$ cat src/rtl/booth_radix4_multiplier.sv
// Sequential radix-4 Booth multiplier for signed or unsigned WIDTH-bit
// operands. One Booth digit is retired per clock; the result is published
// in a single write when the last digit has been accumulated.
module booth_radix4_multiplier #(
  parameter int WIDTH = 8
) (
  input  logic               clk,
  input  logic               rst,
  input  logic               start_sig,
  input  logic               signed_mode,
  input  logic [WIDTH-1:0]   A,
  input  logic [WIDTH-1:0]   B,
  output logic               done_sig,
  output logic               busy,
  output logic [2*WIDTH-1:0] product
);

  localparam int ITER = WIDTH / 2 + 1;
  // Operands carry two extra bits so unsigned values stay positive when
  // treated as two's complement and the digit count is the same for both modes.
  localparam int EW   = WIDTH + 2;
  // Upper half has headroom for +-2*A on top of the running partial sum.
  localparam int HW   = WIDTH + 4;
  // {upper half, multiplier, appended B[-1]}
  localparam int PW   = HW + EW + 1;
  localparam int CW   = $clog2(ITER + 1);
  localparam logic [CW-1:0] LAST = CW'(ITER - 1);

  typedef enum logic [1:0] {IDLE, CALC, DONE} state_t;

  state_t                 r_state;
  logic [CW-1:0]          r_cnt;
  logic signed [EW-1:0]   r_a;
  logic signed [PW-1:0]   r_acc;
  logic                   r_done;
  logic                   r_busy;
  logic [2*WIDTH-1:0]     r_product;

  logic signed [HW-1:0]   w_hi;
  logic signed [PW-1:0]   w_sum;
  logic signed [PW-1:0]   w_next;

  function automatic logic signed [EW-1:0] ext_op(input logic [WIDTH-1:0] v,
                                                  input logic sm);
    ext_op = {{2{sm & v[WIDTH-1]}}, v};
  endfunction

  function automatic logic signed [HW-1:0] booth_pp(input logic [2:0] trip,
                                                    input logic signed [EW-1:0] a);
    logic signed [HW-1:0] a1;
    a1 = {{(HW-EW){a[EW-1]}}, a};
    case (trip)
      3'b001, 3'b010: booth_pp = a1;
      3'b011:         booth_pp = a1 <<< 1;
      3'b100:         booth_pp = -(a1 <<< 1);
      3'b101, 3'b110: booth_pp = -a1;
      default:        booth_pp = '0;
    endcase
  endfunction

  // One Booth step: add the recoded partial product into the upper half, then shift by two.
  always_comb begin
    w_hi   = r_acc[PW-1 -: HW] + booth_pp(r_acc[2:0], r_a);
    w_sum  = {w_hi, r_acc[EW:0]};
    w_next = w_sum >>> 2;
  end

  // Control FSM with registered outputs; product is written only on the last step.
  always_ff @(posedge clk or negedge rst) begin
    if (!rst) begin
      r_state   <= IDLE;
      r_cnt     <= '0;
      r_a       <= '0;
      r_acc     <= '0;
      r_done    <= 1'b0;
      r_busy    <= 1'b0;
      r_product <= '0;
    end else begin
      case (r_state)
        IDLE: begin
          r_done <= 1'b0;
          if (start_sig) begin
            r_a     <= ext_op(A, signed_mode);
            r_acc   <= {{HW{1'b0}}, ext_op(B, signed_mode), 1'b0};
            r_cnt   <= '0;
            r_busy  <= 1'b1;
            r_state <= CALC;
          end
        end
        CALC: begin
          r_acc <= w_next;
          r_cnt <= r_cnt + CW'(1);
          if (r_cnt == LAST) begin
            r_product <= w_next[2*WIDTH:1];
            r_done    <= 1'b1;
            r_state   <= DONE;
          end
        end
        DONE: begin
          r_done  <= 1'b0;
          r_busy  <= 1'b0;
          r_state <= IDLE;
        end
        default: r_state <= IDLE;
      endcase
    end
  end

  assign done_sig = r_done;
  assign busy     = r_busy;
  assign product  = r_product;

endmodule

$ cat config.mk
export PLATFORM = asap7
export DESIGN_NAME = booth_radix4_multiplier
export DESIGN_NICKNAME = d
export VERILOG_FILES = /design/src/rtl/booth_radix4_multiplier.sv
export SDC_FILE = /design/constraint.sdc
export NUM_CORES = 1
export LEC_CHECK = 0
export BUFFER_PORTS_ARGS = -buffer_cell BUFx3_ASAP7_75t_R
export CAP_MARGIN = 0
export CORE_ASPECT_RATIO = 1.2
export CORE_MARGIN = 1
export CORE_UTILIZATION = 60
export CORNER = BC
export DETAILED_ROUTE_END_ITERATION = 12
export HOLD_SLACK_MARGIN = 6.0
export PLACE_DENSITY = 0.82
export SETUP_SLACK_MARGIN = 50.0
export SYNTH_ARGS = -nofsm -noshare
export SYNTH_HDL_FRONTEND = slang
export SYNTH_SLANG_ARGS = --single-unit
$ cat constraint.sdc
# times in ps, capacitances in fF
create_clock -name clk -period 425 [get_ports clk]
set_input_delay 0 -clock clk [delete_from_list [all_inputs] [get_ports clk]]
set_output_delay 0 -clock clk [all_outputs]
set_load 1 [all_outputs]
==> results of run 1 <==
through the flow:
stage / hold WS, ps / instance area, sq um / cells / setup WS, ps / util (%)
3_3_place_gp: 13.9 / 60.2 / 538 / 88.8 / 67.9
5_1_grt: 9.08 / 65.7 / 612 / 67.2 / 74.1
6_report: 10.9 / 65.7 / 612 / 76.4 / 74.1
2_1_floorplan: -16.9 / 56.8 / 451 / 99.5 / -
3_5_place_dp: 14.1 / 60.2 / 538 / 83.6 / 67.9
4_1_cts: 9.68 / 65.7 / 612 / 77.8 / 74.1
worst min path at each step:
| stage | cells past startpoint | end | slack [ps] |
|---|---|---|---|
| 3_3_place_gp | 2 | r_a[6] | 14 |
| 3_5_place_dp | 2 | r_a[0] | 14 |
| 4_1_cts | 7 | r_a[8] | 10 |
| 6_report | 7 | r_a[8] | 11 |
| 2_1_floorplan | 0 | busy | -17 |
| 5_1_grt | 7 | r_a[8] | 9 |
layout by cell type, fill, tap and decap left out, types with 7 or more instances in the layout:
cell / synthesis / layout
AOI21x1: 14 / 14
OR3x1: 15 / 15
OR2x2: 11 / 11
OA211x2: 18 / 18
BUFx2: 23 / 71
XNOR2x2: 22 / 22
BUFx3: 4 / 40
AND2x2: 8 / 8
AO221x1: 9 / 9
NAND2x1: 30 / 30
NOR2x1: 16 / 16
TIEHIx1: 1 / 52
DFFASRHQNx1: 52 / 52
AND3x1: 19 / 19
INVx1: 49 / 49
OAI21x1: 7 / 7
AO21x1: 30 / 30
OA21x2: 23 / 23
worst reg2reg max path, stage delays in order (launching register included):
cell and delay [ps]:
DFFASRHQNx1 44, BUFx3 22, XNOR2x2 35, OR3x1 27, INVx1 16, FAx1 27, OA211x2 35, AO221x1 24
AO221x1 22, AND4x1 18, OA211x2 27, OA221x2 28, OR3x1 19
cell families after synthesis:
family                     count (synthesis)
AOI/OAI and AO/OA                        128
and+or+nand+nor                          112
buffers and inverters                     78
DFF                                       52
xor gates and xnor gates                  24
adders and majority gates                  5
other                                      1
cell type report:
cell class                      instances  area (sq um)  share of cell area, %
Multi-Input combinational cell        269          30.3                   46.2
Inverter                               49          2.14                   3.26
Timing Repair Buffer                  106          8.31                   12.6
Tap cell                               76          2.22                   3.37
Clock inverter                          2         0.175                  0.266
Sequential cell                        52          19.7                   30.0
Clock buffer                            6         0.539                  0.821
Tie cell                               52          2.27                   3.46
per-layer routing:
| metal | vias up | share of wire (%) | track usage, % |
|---|---|---|---|
| M3 | 243 | 54 | 22.5 |
| M4 | 28 | 9.3 | 2.48 |
| M6 | 0 | 0 | 0 |
| M7 | - | 0 | 0 |
| M1 | 1606 | - | - |
| M5 | 0 | 2.7 | 2.49 |
| M2 | 2313 | 34 | 20.9 |
flip-flops by register name, indices dropped and copies added, names as in the netlist:
signal    count
product      16
done_sig      1
busy          1
r_state       2
r_acc        20
r_cnt         3
r_a           9
==> run summary, run 1 <==
Number of synthesized register bits = 52
Worst setup path end = r_acc[17]
Seq/Total Area, Yosys = 36.1%
# nets final = 556
Mean post-synth cell area = 0.136 sq um
Reg-to-reg slack, setup = 76 ps
Largest area contributor in the netlist = DFFASRHQNx1
CTS tree = built
R2r worst-path depth = 12
Final Hold Fails = 0
Slew headroom = 43.5%
Post-route ant nets = 0
Most frequent cell after synthesis = DFFASRHQNx1
CTS Root Cell = BUFx2
IO Count = 38
RSZ-0062 raised after global routing = no
Clk buf depth = 2
Postcts setup bufs = 0
Worst Tran Pin Value = 181 ps
CP bufs+invs = 2
Die Area = 133 sq um
Setup Skew = 4.83 ps
Crit-path slowest cell = DFFASRHQNx1
Syn Std Cell Area = 54.6 sq um
Min Tclk post-route = 349 ps
Yosys cell types = 38
CTS hold repair buffers = 66
HP Class = primary input to flip-flop
GRT overflow = 0
Reg2Reg Launch Point = r_acc[0]
H-tree depth = 2
Xor/xnor share of the synthesized area = 7.06%
Main combinational cell family by area after synthesis = compound AO/OA/AOI/OAI gates
WL M3 = 569 microns
Top post-synthesis cells by count = 52 x DFFASRHQNx1, 49 x INVx1, 30 x AO21x1, 30 x NAND2x1
Share of layout cells above drive strength 1 = 40.3%
Max Slew Vio Count = 0
DR vias = 4190
Synth Warn # = 1
Synth async-reset ratio = 100%
Max-capacitance violation count = 0
Antenna diode count = 0
Drt total wl = 1.05 mm
Core ar. = 88.6 sq um
M4 Routed Length = 98 microns
Crit-path cells = BUFx3 -> XNOR2x2 -> OR3x1 -> INVx1 -> FAx1 -> OA211x2 -> AO221x1 -> AO221x1 -> AND4x1 -> OA211x2 -> OA221x2 -> OR3x1
Cells after synthesis = 400
FP Rows = 38
Hold_sp = signed_mode
Crit Path Category = flip-flop to flip-flop
Total track usage = 10.0%
Reg-to-Reg End = r_acc[17]
Sink Count = 52
Critical path required time = 466 ps
Post-Route Setup TNS = 0 ps
Initial drt markers = 149
Worst-Skew Late Latency = 44 ps
Worst-path clk slew = 36 ps
Drt via density = 6.85
HPWL after DPL = 731 microns
Critical Path AT = 390 ps
Final setup vio count = 0
Fillers = 465
Outcome = complete, no violations
Period utilization = 82.0%
Routed length per instance = 1.72 microns
Vias in the first global route = 3820
Adder-cell area share of the yosys netlist = 1.34%
Max incr delay on CP = 44 ps
Global-route wire length before repair = 1.74 mm
DR DRC count = 0
Post-synthesis compound-gate area fraction = 28.5%
Cts bufs inserted = 5
Top_reg_cell synth = DFFASRHQNx1
Post-synth top area share = 36.1%
Crit path from = r_acc[0]
Area contributors post-synth = DFFASRHQNx1 36%, XNOR2x2 6.5%, AO21x1 4.8%, NAND2x1 4.8%, OA21x2 4.3%
Crit start category = flip-flop
F_max = 2870 MHz
DRT M2 WL = 357 microns
Crit path max-delay family = compound AO/OA/AOI/OAI gates
Crit. path cell count = 12
Post-CTS sizing = 0
Crit. End Element = flip-flop
Chip width = 10.7 microns
Worst-path fanout max = 11
PortBufs = 37
Routability cong. = 0.539
Largest net degree at the start of global routing = 53
DIE HEIGHT = 12.4 microns
Post-synthesis simple-gate area fraction = 18.7%
First-pass DRT Iterations = 3
Starting Density = 61.5%
Area growth syn-to-layout = 20.4%
Power of run 1 is left out: the tool's default activity adds up to more than one toggle a clock period on the data nets, which glitch-free logic cannot reach.
==> inputs of run 2 (changes only) <==
--- a/config.mk
+++ b/config.mk
@@ -5,6 +5,7 @@
 export SDC_FILE = /design/constraint.sdc
 export NUM_CORES = 1
 export LEC_CHECK = 0
+export ABC_AREA = 1
 export BUFFER_PORTS_ARGS = -buffer_cell BUFx3_ASAP7_75t_R
 export CAP_MARGIN = 0
 export CORE_ASPECT_RATIO = 1.2
==> constraint.sdc (replaced) <==
# times in ps, capacitances in fF
create_clock -name clk -period 330 [get_ports clk]
set_input_delay 0 -clock clk [delete_from_list [all_inputs] [get_ports clk]]
set_output_delay 0 -clock clk [all_outputs]
set_load 1 [all_outputs]
==> run 2 against run 1 <==
Core utilization increased by 3.7 points; non-clock buffer count increased by 25; critical path depth increased by 2; global-route usage increased by 0.49 points; highest routed layer unchanged; die area about the same.
==> run summary, run 2 <==
Outcome = complete, no violations (unchanged)
Final setup vio count = 0 (unchanged)
Commonest non-fill, non-tap cell in the layout = INVx1 (was BUFx2)
Die Area = 133 sq um (about the same)
Util after Layout = 77.8% (was 74.1%)
Slew headroom = 40.1% (was 43.5%)
Syn Std Cell Area = 54.6 sq um (about the same)
HP Class = primary input to flip-flop (unchanged)
Mean post-synth cell area = 0.132 sq um (was 0.136 sq um)
Cts bufs inserted = 5 (unchanged)
Worst Tran Pin Value = 192 ps (was 181 ps)
Routability cong. = 0.601 (was 0.539)
Total track usage = 10.5% (was 10.0%)
IO Count = 38 (unchanged)
CTS Root Cell = BUFx2 (unchanged)
Setup Skew = 4.97 ps (was 4.83 ps)
Max-capacitance violation count = 0 (unchanged)
Vias in the first global route = 3894 (was 3820)
Reg-to-reg slack, setup = 48 ps (was 76 ps)
M4 Routed Length = 113 microns (was 98 microns)
Crit Path Category = flip-flop to flip-flop (unchanged)
Min Tclk post-route = 282 ps (was 349 ps)
Max reg flops = 20 (unchanged)
Initial drt markers = 60 (was 149)
Post-synth top area share = 36.1% (about the same)
DIE HEIGHT = 12.4 microns (about the same)
DR vias = 4202 (was 4190)
Synth async-reset ratio = 100% (unchanged)
Reg2Reg Launch Point = r_acc[0] (unchanged)
Hold Crit Depth = 5 (was 7)
Routed length per instance = 1.73 microns (was 1.72 microns)
Cells after synthesis = 413 (was 400)
Final Hold Fails = 0 (unchanged)
Share of layout cells above drive strength 1 = 33.7% (was 40.3%)
Synth Warn # = 1 (unchanged)
Drt via density = 6.39 (was 6.85)
R2r worst-path depth = 14 (was 12)
Worst-path fanout max = 4 (was 11)
Yosys cell types = 31 (was 38)
Post-route ant nets = 0 (unchanged)
Critical Path AT = 312 ps (was 390 ps)
WL M3 = 649 microns (was 569 microns)
Seq/Total Area, Yosys = 36.1% (about the same)
DR DRC count = 0 (unchanged)
Most frequent cells in the layout = 70 x INVx1, 68 x BUFx2, 65 x BUFx3 (was 71 x BUFx2, 52 x DFFASRHQNx1, 52 x TIEHIx1)
Uppermost layer routed = M5 (unchanged)
Hold Path Sink = r_acc[8] (was r_a[8])
Post-Route Setup TNS = 0 ps (unchanged)
Number of synthesized register bits = 52 (unchanged)
Crit path from = r_acc[0] (unchanged)
Core ar. = 88.6 sq um (unchanged)
Hold_sp = B[7] (was signed_mode)
GRT overflow = 0 (unchanged)
Most frequent cell after synthesis = INVx1 (was DFFASRHQNx1)
Top post-synthesis cells by count = 73 x INVx1, 52 x DFFASRHQNx1, 39 x NOR2x1, 35 x OAI21x1, 33 x NAND2x1 (was 52 x DFFASRHQNx1, 49 x INVx1, 30 x AO21x1, 30 x NAND2x1)
Period utilization = 85.5% (was 82.0%)
H-tree depth = 2 (unchanged)
DRT M2 WL = 350 microns (was 357 microns)
RSZ-0062 raised after global routing = yes (was no)
Starting Density = 61.6% (was 61.5%)
Reg-to-Reg End = r_acc[21] (was r_acc[17])
Antenna diode count = 0 (unchanged)
PortBufs = 37 (unchanged)
First-pass DRT Iterations = 4 (was 3)
Drt total wl = 1.14 mm (was 1.05 mm)
Largest area contributor in the netlist = DFFASRHQNx1 (unchanged)
Crit start category = flip-flop (unchanged)
# nets final = 602 (was 556)
Top_reg_cell synth = DFFASRHQNx1 (unchanged)
Clk buf depth = 2 (unchanged)
HPWL after DPL = 772 microns (was 731 microns)
Largest Register = r_acc (unchanged)
Place WS = 33.9 ps (was 83.6 ps)
Max Slew Vio Count = 0 (unchanged)
Sink Count = 52 (unchanged)
Area growth syn-to-layout = 26.4% (was 20.4%)
Area contributors post-synth = DFFASRHQNx1 36%, OAI21x1 7.5%, NOR2x1 6.3%, INVx1 5.9%, NAND2x1 5.3% (was DFFASRHQNx1 36%, XNOR2x2 6.5%, AO21x1 4.8%, NAND2x1 4.8%, OA21x2 4.3%)
Critical path required time = 360 ps (was 466 ps)
Global-route wire length before repair = 1.78 mm (was 1.74 mm)
Worst-path clk slew = 34 ps (was 36 ps)
Crit. End Element = flip-flop (unchanged)
Worst-Skew Late Latency = 44 ps (about the same)
Largest net degree at the start of global routing = 53 (unchanged)
F_max = 3540 MHz (was 2870 MHz)
Final WS setup = 47.7 ps (was 76.4 ps)
FP Rows = 38 (unchanged)
Chip width = 10.7 microns (about the same)
CTS tree = built (unchanged)
==> run 2: routing by layer <==
| layer | GRT usage [%] | vias to the layer above |
|---|---|---|
| M7 | 0 | - |
| M6 | 0 | 0 |
| M5 | 2.49 | 0 |
| M4 | 2.05 | 32 |
| M3 | 24.6 | 256 |
| M2 | 21.3 | 2307 |
| M1 | - | 1607 |
==> run 2: area by class of cell <==
class | instances | area [sq um]
inverters | 76 | 3.44
repair buffers | 131 | 10.8
multi-input cells | 263 | 29.9
well taps | 76 | 2.22
tie cells | 52 | 2.27
clock inverters | 1 | 0.0875
fillers | 385 | 19.7
clock buffers | 7 | 0.612
flip-flops and latches | 52 | 19.7
==> run 2: worst max path at each step <==
stage                        to  slack [ps]  cells after the start
detailed placement  product[15]          34                     13
floorplan             r_acc[16]          63                     14
CTS                   r_acc[17]          50                     12
global route        product[15]          42                     14
finish                r_acc[21]          48                     14
global placement      r_acc[16]          40                     13
==> run 2: stage by stage <==
stage	hold slack [ps]	cell area, sq um	instances
2_1_floorplan	-16.9	56.8	464
3_3_place_gp	13.8	60.8	561
3_5_place_dp	14.2	60.8	561
4_1_cts	6.77	67.3	642
5_1_grt	6.65	69.0	658
6_report	7.73	69.0	658
==> run 2: worst max-delay path, cell delays in order (launching register included) <==
cell and delay (ps):
DFFASRHQNx1 58, BUFx3 22, XNOR2x2 34, NOR2x2 14, AOI21x1 10, NAND2x1 12
OAI21x1 12, NAND2x1 13, NOR2x1 12, NAND2x1 17, AOI21x1 19, BUFx3 18
OAI21x1 9, AOI21x1 9, OAI21x1 9
==> run 2: cell families (layout without fill, tap and decap cells) <==
group / count (synthesis) / after routing / synth area share, %
other cells: 1 / 52 / 0.0801
xor+xnor: 15 / 15 / 4.43
compound gates: 124 / 124 / 26.1
simple gates: 123 / 123 / 23.1
buf+inv: 97 / 215 / 9.75
flops: 52 / 52 / 36.1
fa+ha+maj: 1 / 1 / 0.374
==> run 2: what timing repair did <==
action	4_1_cts	5_1_grt
setup buffers	12	15
resized for setup	2	6
hold buffers	61	1
hold endpoints to repair	71	1
setup endpoints to repair	10	7
pin swaps	2	22
Power of run 2 is left out for the same reason.
==> inputs of run 3 (changes only) <==
--- a/config.mk
+++ b/config.mk
@@ -8,7 +8,7 @@
 export ABC_AREA = 1
 export BUFFER_PORTS_ARGS = -buffer_cell BUFx3_ASAP7_75t_R
 export CAP_MARGIN = 0
-export CORE_ASPECT_RATIO = 1.2
+export CORE_ASPECT_RATIO = 1.5
 export CORE_MARGIN = 1
 export CORE_UTILIZATION = 60
 export CORNER = BC
==> run 3 against run 2 <==
Critical path type unchanged; clock skew decreased by 1.2 ps; register-to-register slack gained 6 ps; non-clock buffer count is 21 higher; largest cell class unchanged.
==> run summary, run 3 (same netlist as run 2, synthesis figures left out) <==
Critical path required time = 363 ps (was 360 ps)
Slew headroom = 44.6% (was 40.1%)
Area growth syn-to-layout = 30.1% (was 26.4%)
WL M3 = 736 microns (was 649 microns)
Global-route wire length before repair = 1.94 mm (was 1.78 mm)
Crit path top cell by count = OAI21x1
Vias in the first global route = 4173 (was 3894)
M4 Routed Length = 99 microns (was 113 microns)
DR DRC count = 0 (unchanged)
First-pass DRT Iterations = 6 (was 4)
Routed length per instance = 1.80 microns (was 1.73 microns)
F_max = 3610 MHz (was 3540 MHz)
Sink Count = 52 (unchanged)
Largest net degree at the start of global routing = 53 (unchanged)
Final setup vio count = 0 (unchanged)
Crit start category = flip-flop (unchanged)
Worst-path fanout max = 6 (was 4)
Fillers = 394 (was 385)
Min Tclk post-route = 277 ps (was 282 ps)
Largest Register = r_acc (unchanged)
HP Class = primary input to async pin (was primary input to flip-flop)
Worst Tran Pin Value = 177 ps (was 192 ps)
CP bufs+invs = 3 (was 2)
Multi-input gate area = 29.7 sq um (was 29.9 sq um)
DIE HEIGHT = 13.7 microns (was 12.4 microns)
CTS Root Cell = BUFx4 (was BUFx2)
# nets final = 623 (was 602)
H-tree depth = 2 (unchanged)
Post-Route Setup TNS = 0 ps (unchanged)
Register area = 19.7 sq um (unchanged)
Worst-Skew Late Latency = 46 ps (was 44 ps)
Clk buf depth = 2 (unchanged)
Max-capacitance violation count = 0 (unchanged)
Post-route ant nets = 0 (unchanged)
Initial drt markers = 53 (was 60)
Crit. End Element = flip-flop (unchanged)
Routability cong. = 0.579 (was 0.601)
Starting Density = 62.3% (was 61.6%)
HPWL after DPL = 803 microns (was 772 microns)
DR vias = 4310 (was 4202)
Period utilization = 83.8% (was 85.5%)
Max reg flops = 20 (unchanged)
Outcome = complete, no violations (unchanged)
Reg-to-reg slack, setup = 53 ps (was 48 ps)
Crit path max-delay family = compound AO/OA/AOI/OAI gates (was simple AND/OR/NAND/NOR gates)
Critical Path AT = 309 ps (was 312 ps)
Worst-path clk slew = 25 ps (was 34 ps)
IO Count = 38 (unchanged)
PortBufs = 37 (unchanged)
Antenna diode count = 0 (unchanged)
RSZ-0062 raised after global routing = yes (unchanged)
Max incr delay on CP = 53 ps (was 58 ps)
Crit Path Category = flip-flop to flip-flop (unchanged)
Share of layout cells above drive strength 1 = 35.7% (was 33.7%)
Core ar. = 87.6 sq um (was 88.6 sq um)
Final Hold Fails = 0 (unchanged)
Commonest non-fill, non-tap cell in the layout = BUFx3 (was INVx1)
Most frequent cells in the layout = 87 x BUFx3, 71 x INVx1, 62 x BUFx2 (was 70 x INVx1, 68 x BUFx2, 65 x BUFx3)
Crit-path slowest cell = DFFASRHQNx1 (unchanged)
CTS tree = built (unchanged)
Chip width = 9.79 microns (was 10.7 microns)
Crit-path cells = BUFx3 -> XOR2x2 -> NAND2x2 -> BUFx6f -> OAI21x1 -> AOI21x1 -> NAND2x2 -> NOR2x2 -> OAI21x1 -> AOI21x1 -> BUFx6f -> OAI21x1 -> AOI21x1 -> OAI21x1 (was BUFx3 -> XNOR2x2 -> NOR2x2 -> AOI21x1 -> NAND2x1 -> OAI21x1 -> NAND2x1 -> NOR2x1 -> NAND2x1 -> AOI21x1 -> BUFx3 -> OAI21x1 -> AOI21x1 -> OAI21x1)
Max Slew Vio Count = 0 (unchanged)
Die Area = 134 sq um (was 133 sq um)
Setup Skew = 3.78 ps (was 4.97 ps)
DRT M2 WL = 358 microns (was 350 microns)
Drt total wl = 1.23 mm (was 1.14 mm)
Total track usage = 11.3% (was 10.5%)
FP Rows = 42 (was 38)
Cts bufs inserted = 5 (unchanged)
GRT overflow = 0 (unchanged)
Drt via density = 6.27 (was 6.39)
-- run 3: path summary, 6_finish.rpt --
| check | start | endpoint | depth (start not counted) |
|---|---|---|---|
| worst min register to register | product[13] | product[13] | 1 |
| worst max register to register | r_acc[0] | r_acc[21] | 14 |
| worst max-delay path | r_acc[0] | r_acc[21] | 14 |
| max in group asynchronous | rst | r_a[8] | 3 |
| min in group clk | start_sig | r_cnt[1] | 5 |
| worst min-delay path | rst | r_cnt[1] | 3 |
-- run 3: layout make-up --
type	instances	share of cell area [%]
Inverter	76	4.82
Tie cell	52	3.20
Multi-Input combinational cell	263	41.9
Sequential cell	52	27.8
Tap cell	84	3.45
Timing Repair Buffer	152	17.7
Clock buffer	6	0.965
Clock inverter	2	0.246
-- run 3: timing repair --
item                                    4_1_cts  5_1_grt
endpoints found under the setup margin       10       10
setup buffers                                24       22
resized for setup                             3        4
hold buffers                                 62        0
pin swaps                                    11       19
hold endpoints to repair                     74        0
cloned                                        0        0
-- run 3: per-layer routing --
layer  vias up  part of all wire [%]  global-route usage (%)
M5           0                   3.2                    3.47
M3         270                    60                    27.9
M1        1650                     -                       -
M4          40                   8.0                    1.89
M7           -                     0                       0
M2        2350                    29                    20.9
M6           0                     0                       0
-- run 3: worst reg2reg max path, stage delays in order, from the launching register on --
cell,delay [ps]
DFFASRHQNx1,53
BUFx3,20
XOR2x2,30
NAND2x2,17
BUFx6f,18
OAI21x1,10
AOI21x1,16
NAND2x2,18
NOR2x2,12
OAI21x1,12
AOI21x1,14
BUFx6f,17
OAI21x1,10
AOI21x1,9
OAI21x1,9
-- run 3: per-stage QoR --
stage	util [%]	instance area (sq um)	setup slack [ps]	hold WS, ps	std cells
CTS	78.7	68.9	51.8	6.30	665
finish	81.1	71.0	53.4	3.70	687
global placement	69.9	61.2	39.4	13.9	571
global route	81.1	71.0	45.4	7.46	687
floorplan	-	56.8	63.4	-16.9	464
detailed placement	69.9	61.2	32.0	14.1	571
Power of run 3 is left out for the same reason.
